## config.mk

```make
export PLATFORM = asap7
export DESIGN_NAME = spi_ram_ctrl
export DESIGN_NICKNAME = d
export VERILOG_FILES = /design/src/rtl/spi_ram_ctrl.sv
export SDC_FILE = /design/constraint.sdc
export NUM_CORES = 2
export LEC_CHECK = 0
export BUFFER_PORTS_ARGS = -buffer_cell BUFx2_ASAP7_75t_R
export CORE_ASPECT_RATIO = 1.25
export CORE_MARGIN = 1
export CORE_UTILIZATION = 55
export CORNER = BC
export DETAILED_ROUTE_END_ITERATION = 8
export PLACE_DENSITY_LB_ADDON = 0.25
export REMOVE_ABC_BUFFERS = 1
export SYNTH_ARGS = -nofsm -noshare
export SYNTH_HDL_FRONTEND = slang
export SYNTH_SLANG_ARGS = --single-unit
```

## constraint.sdc

```tcl
# times in ps, capacitances in fF
create_clock -name clk -period 330 [get_ports clk]
set_clock_uncertainty 15 [all_clocks]
set_input_delay 33 -clock clk [delete_from_list [all_inputs] [get_ports clk]]
set_output_delay 33 -clock clk [all_outputs]
set_load 1 [all_outputs]
```

## src/rtl/spi_ram_ctrl.sv

```systemverilog
// spi_ram_ctrl: SPI command decoder with single-port RAM; read data held on tx_data
// until the next command so the slave can shift it out on MISO.
module spi_ram_ctrl #(
   parameter int MEM_DEPTH = 256,
   parameter int ADDR_SIZE = 8,
   parameter bit AUTO_INC  = 1'b0
) (
   input  logic       clk,
   input  logic       rst_n,
   input  logic [9:0] rx_data,
   input  logic       rx_valid,
   output logic [7:0] tx_data,
   output logic       tx_valid,
   output logic       err_seq,
   output logic       err_addr
);
   typedef enum logic [1:0] {RD_IDLE, RD_ARMED, RD_BUSY} rd_state_t;
   logic [7:0]           r_mem [MEM_DEPTH];
   logic [ADDR_SIZE-1:0] r_wr_addr, r_rd_addr;
   logic                 r_wr_armed;
   rd_state_t            r_rd_state;
   logic [1:0]           w_op;
   logic [7:0]           w_pay;
   logic [ADDR_SIZE-1:0] w_addr, w_wr_next;
   logic                 w_in_range, w_wr, w_rd;
   assign w_op       = rx_data[9:8];
   assign w_pay      = rx_data[7:0];
   assign w_addr     = w_pay[ADDR_SIZE-1:0];
   assign w_in_range = {1'b0, w_pay} < 9'(MEM_DEPTH);
   assign w_wr       = rx_valid && w_op == 2'b01 && r_wr_armed;
   assign w_rd       = rx_valid && w_op == 2'b11 && r_rd_state == RD_ARMED;
   assign w_wr_next  = (r_wr_addr == ADDR_SIZE'(MEM_DEPTH - 1)) ? '0 : r_wr_addr + 1'b1;
   // RAM has no reset so its contents survive rst_n and it maps onto block RAM
   always_ff @(posedge clk)
      if (w_wr) r_mem[r_wr_addr] <= w_pay;
   always_ff @(posedge clk or negedge rst_n)
      if (!rst_n) begin
         tx_data    <= '0;
         tx_valid   <= 1'b0;
         err_seq    <= 1'b0;
         err_addr   <= 1'b0;
         r_wr_addr  <= '0;
         r_rd_addr  <= '0;
         r_wr_armed <= 1'b0;
         r_rd_state <= RD_IDLE;
      end else begin
         err_seq  <= 1'b0;
         err_addr <= 1'b0;
         if (rx_valid) begin
            tx_valid <= w_rd;
            if (r_rd_state == RD_BUSY) r_rd_state <= RD_IDLE;
            case (w_op)
               2'b00: if (w_in_range) begin
                  r_wr_addr  <= w_addr;
                  r_wr_armed <= 1'b1;
               end else err_addr <= 1'b1;
               2'b01: if (!r_wr_armed) err_seq <= 1'b1;
                  else if (AUTO_INC) r_wr_addr <= w_wr_next;
               2'b10: if (w_in_range) begin
                  r_rd_addr  <= w_addr;
                  r_rd_state <= RD_ARMED;
               end else err_addr <= 1'b1;
               default: if (w_rd) begin
                  tx_data    <= r_mem[r_rd_addr];
                  r_rd_state <= RD_BUSY;
               end else err_seq <= 1'b1;
            endcase
         end
      end
endmodule

```

**Yosys cells after proc, flatten, opt, wreduce, memory -nomap -nowiden**

Memory sizes are Yosys's and may differ from the RTL's. A register that Yosys moved wholly into a read port is not among the register bits.
Index checks and enable logic that the tools add are counted.
W data, S select, Z words.

- Equal/unequal tests: 5
- Multiplexer cells: 9
- Bitwise gates (word level): 1
- Reduce and logical (&&, ||, !) cells: 12

Operator list:

| operator | number |
|---|---|
| $eq A2 B2 Y1 const B | 3 |
| $mux W1 | 5 |
| $eq A2 B1 Y1 const B | 2 |
| $logic_and A1 B1 Y1 | 4 |
| $mux W2 | 2 |
| $pmux W2 S2 | 1 |
| $reduce_and A2 Y1 | 2 |
| $reduce_or A2 Y1 | 2 |
| $reduce_and A3 Y1 | 1 |
| $reduce_or A3 Y1 | 1 |
| $logic_not A2 Y1 | 1 |
| $pmux W1 S2 | 1 |
| $logic_not A1 Y1 | 1 |
| $not A1 Y1 | 1 |

- Bits in registers: 21
- Bits in writable memories: 2,048
- Bits of input ports: 13
- Logic and storage cells: 34
- Memories kept: 1

Memories:

| name | depth | width | read ports | clocked after memory_dff | wr ports | RTL line | source |
|---|---|---|---|---|---|---|---|
| r_mem | 256 | 8 | 1 | 1 | 1 | 18 | `logic [7:0] r_mem [MEM_DEPTH];` |

**Depth between registers and ports, before layout**

- Word-level depth: 6
- Mapped depth: 12

**Least setup slack after synthesis**

OpenSTA, ideal clock, no wires.

- Path type: register to register
- From: register r_rd_addr[0]
- To: register tx_data[7] (read register of r_mem)
- Data arrival time: 264.0 ps
- Required time: 309.1 ps
- Path slack: 45.0 ps
- Stages on the path, launching flop included: 11
- Buffers on the path: 4
- Clock period less this slack: 285.0 ps
- Path through: DFFASRHQNx1 -> BUFx6f -> BUFx6f -> BUFx4f -> BUFx3 -> OA211x2 -> OA33x2 -> AO33x2 -> OA211x2 -> OR3x1 -> OA211x2

RTL lines:

| element | RTL line | source |
|---|---|---|
| start, declared | 19 | `logic [ADDR_SIZE-1:0] r_wr_addr, r_rd_addr;` |
| start signal, assigned | 60 | `r_rd_addr <= w_addr;` |
| end, declared | 12 | `output logic [7:0] tx_data,` |

==> results.yml <==
pwr:
  p_int_uw: 18700
  ir_drop_mv: 8.04
  combPwrFrac_pct: 23.5
  total_power_uw: 25800
  seq_power_share_pct: 43.0
  power_density_nw_per_um2: 17400
  p_leak_uw: 0.973
  clkPwrFrac_pct: 33.5
  switchingPower_uw: 7060
  swShare_pct: 27.4
yosys:
  syn_inst: 10800
  ys.flop_type: "DFFHQNx1"
  syn-mean-instance-area_um2: 0.130
  synth_cell_types: 35
  ys_seq_elements: 2077
  synth_area_leaders: "DFFHQNx1 (43%), AO21x1 (15%), NOR2x1 (13%), BUFx2 (5.1%), OA211x2 (4.8%)"
  post-synth-top-area-cell: "DFFHQNx1"
  synth.top_cell.area_share_pct: 42.8
  yosysSeqAreaShare_pct: 43.6
  yosys_warnings: 1
  netlist_area_um2: 1390
  async_reset_ff_share_pct: 1.40
clocking:
  cts_buffers: 100
  clock_sinks: 2077
  cts.clk_slew.worst_paths_ps: 18
  h-tree-depth: 3
  cts_tree: "done"
  clockBufferDepth: 3
  clk_latency_ps: 90
  cts-root-buf: "BUFx16f"
sta:
  setup_viol: 8
  setup_slack_ps: -26.1
  hold_viol_final: 0
  max_slew_margin_pct: 45.6
  min_period_over_period_pct: 108
  rsz0062_at_grt: "yes"
  worst_slew_pin_slew_ps: 174
  fin_crit_ps: 356
  fmax_ghz: 2.81
  drv_slew: 0
die:
  core_um2: 2530
  die_w_um: 47.0
  die_area_um2: 2740
  start_util_pct: 55.2
  die_y_um: 58.3
  ios: 24
  rows: 208
finish:
  n_fill_cell: 12200
  nets: 10500
  final_cells: 11100
  area_growth_pct: 5.90
  diodes: 0
  layout-drive-gt1-share_pct: 22.6
  multi_input_area_um2: 690
  regArea_um2: 608
placed_design:
  dp_hpwl_mm: 23.5
  gp_congestion: 0.612
  preCtsSetupSlack_ps: -15.4
  place_inst: 10800
  portBuffers: 22
grt:
  grt_pass1_vias: 83100
  grt_overflow: 0
  grt_max_degree: 61
  gr-usage-all-layers_pct: 15.0
  grt_pass1_wl_mm: 51.2
setup_path:
  crit_top_cell: "OA211x2"
  cp_max_fo: 32
  cp.required_ps: 397
  crit_path_end_kind: "flop"
  crit_chain: "BUFx6f -> BUFx10 -> BUFx12f -> OA211x2 -> OA33x2 -> AO21x1 -> AO32x1 -> OA211x2 -> OR3x1 -> OA211x2"
  crit_type: "reg2reg"
  crit_arrival_ps: 423
  start_kind: "flop"
  cp_slowest_cell: "DFFASRHQNx1"
  worst_path_largest_cell_delay_ps: 48
detailed_routing:
  m2Wirelength_mm: 12.3
  wl_per_cell_um: 3.25
  drt_wl_total_mm: 36.2
  ant_nets: 0
  drtPass1Iterations: 7
  first_iter_violations: 2469
  vias: 96700
  dr_wl_m3_mm: 18.3
  wl_m4_mm: 4.51
  viasPerCell: 8.68
  post-route-drc-count: 0
run_status:
  violations: "negative setup slack"
  outcome: "complete, but fails checks"
hold_path:
  hold_path_class: "in2reg"
job:
  cap_violations: 0
worst paths after layout:
check | slack, ps | depth (start not counted) | start | endpoint
max in group asynchronous | 232 | 8 | rst_n | r_wr_addr[3]
setup reg to reg | -26 | 10 | r_rd_addr[0] | tx_data[6]
hold / removal | 19 | 5 | rx_data[4] | r_mem[40][4]
setup / recovery | -26 | 10 | r_rd_addr[0] | tx_data[6]
min in group asynchronous | 25 | 8 | rst_n | tx_data[4]
hold reg to reg | 33 | 2 | r_mem[117][0] | r_mem[117][0]
cells in the mapped netlist, types with 13 or more instances:
cell	number
AO21x1	2354
NOR2x1	2069
DFFHQNx1	2048
BUFx2	973
NAND2x1	584
OA211x2	577
INVx1	384
AND2x2	376
OR2x2	367
AOI211x1	201
OAI21x1	159
AND3x1	146
OR4x1	89
BUFx3	74
OA33x2	64
AO221x1	63
AO33x2	53
OR3x1	36
AO32x1	29
DFFASRHQNx1	29
OA221x2	27
BUFx4f	13
critical path, delay by kind of cell, from the launching register on:
family                 cells  cell delay [ps]
flip-flops                 1               48
AO/OA/AOI/OAI              6              156
buffers and inverters      3               73
AND/OR/NAND/NOR            1               25
repair_timing:
action                     CTS  global route
cloned                      10            33
gates resized for setup     66           166
setup endpoints to repair    8             8
pin swaps                    7            50
hold endpoints to repair   701             0
setup buffers               13            58
hold buffers                55             0
kinds of logic (layout without fill, tap and decap cells):
| family | count (synthesis) | in the layout | share of synthesized area [%] |
|---|---|---|---|
| and+or+nand+nor | 3676 | 3676 | 23.2 |
| AOI/OAI and AO/OA | 3552 | 3552 | 26.2 |
| other | 2 | 30 | 0.00627 |
| buffers and inverters | 1457 | 1284 | 7.00 |
| DFF | 2077 | 2077 | 43.6 |
per-stage QoR:
stage	hold slack, ps	instance area [um2]	util (%)	TNS (ps)
after floorplan	1.10	1320	-	-61005
after CTS	0.508	1460	57.8	-80.8
after detailed placement	23.6	1390	55.0	-87.6
after global placement	23.8	1390	55.0	-96.3
final	19.1	1480	58.5	-140
after global routing	16.3	1480	58.5	-130
final cells by class:
type | count | area share [%]
Multi-Input combinational cell | 7228 | 46.7
Sequential cell | 2077 | 41.2
Timing Repair Buffer | 709 | 5.78
Clock buffer | 152 | 3.75
Inverter | 387 | 1.17
Tap cell | 521 | 1.03
Clock inverter | 34 | 0.297
Tie cell | 30 | 0.0888
Timing Repair inverter | 2 | 0.0168
power by group through the flow:
stage	clock (uW)	sequential, uW	combinational [uW]
after detailed placement	0	11400	5540
after global routing	8890	11100	6210
after CTS	8640	11100	5690
final	8630	11100	6060
after global placement	0	11400	5520
after floorplan	0	11600	4520
cell usage in the layout (no fill, tap or decap), types with 10 or more instances in the layout:
cell type / n
DFFHQNx1: 2048
OA33x2: 64
OA21x2: 10
BUFx24: 114
BUFx12: 13
AO32x1: 28
BUFx3: 350
OR3x1: 36
OA221x2: 27
AO21x2: 12
AND3x1: 146
AND2x2: 372
OR2x2: 367
BUFx12f: 70
DFFASRHQNx1: 29
AO21x1: 2342
INVx3: 14
AOI211x1: 201
NOR2x1: 2067
AO33x2: 53
INVx1: 382
AO221x1: 63
BUFx4: 12
OAI21x1: 159
NAND2x1: 582
BUFx6f: 159
OA211x2: 577
OR4x1: 88
BUFx2: 77
BUFx4f: 46
TIEHIx1: 29
routing by layer:
| layer | vias up | GRT usage, % | share of wire (%) |
|---|---|---|---|
| M4 | 524 | 3.48 | 12 |
| M5 | 24 | 2.83 | 2.7 |
| M3 | 6569 | 32.3 | 51 |
| M2 | 53800 | 34.2 | 34 |
| M7 | - | 0 | 0.022 |
| M1 | 35700 | - | - |
| M6 | 6 | 0 | 0.039 |
registers in the layout, summed over array words and instances (netlist names):
signal	count
r_mem	2048
r_rd_addr	8
r_wr_addr	8
tx_data	8
r_rd_state	2
err_seq	1
r_wr_armed	1
tx_valid	1
Note: power is estimated with default switching activity, not from simulation.
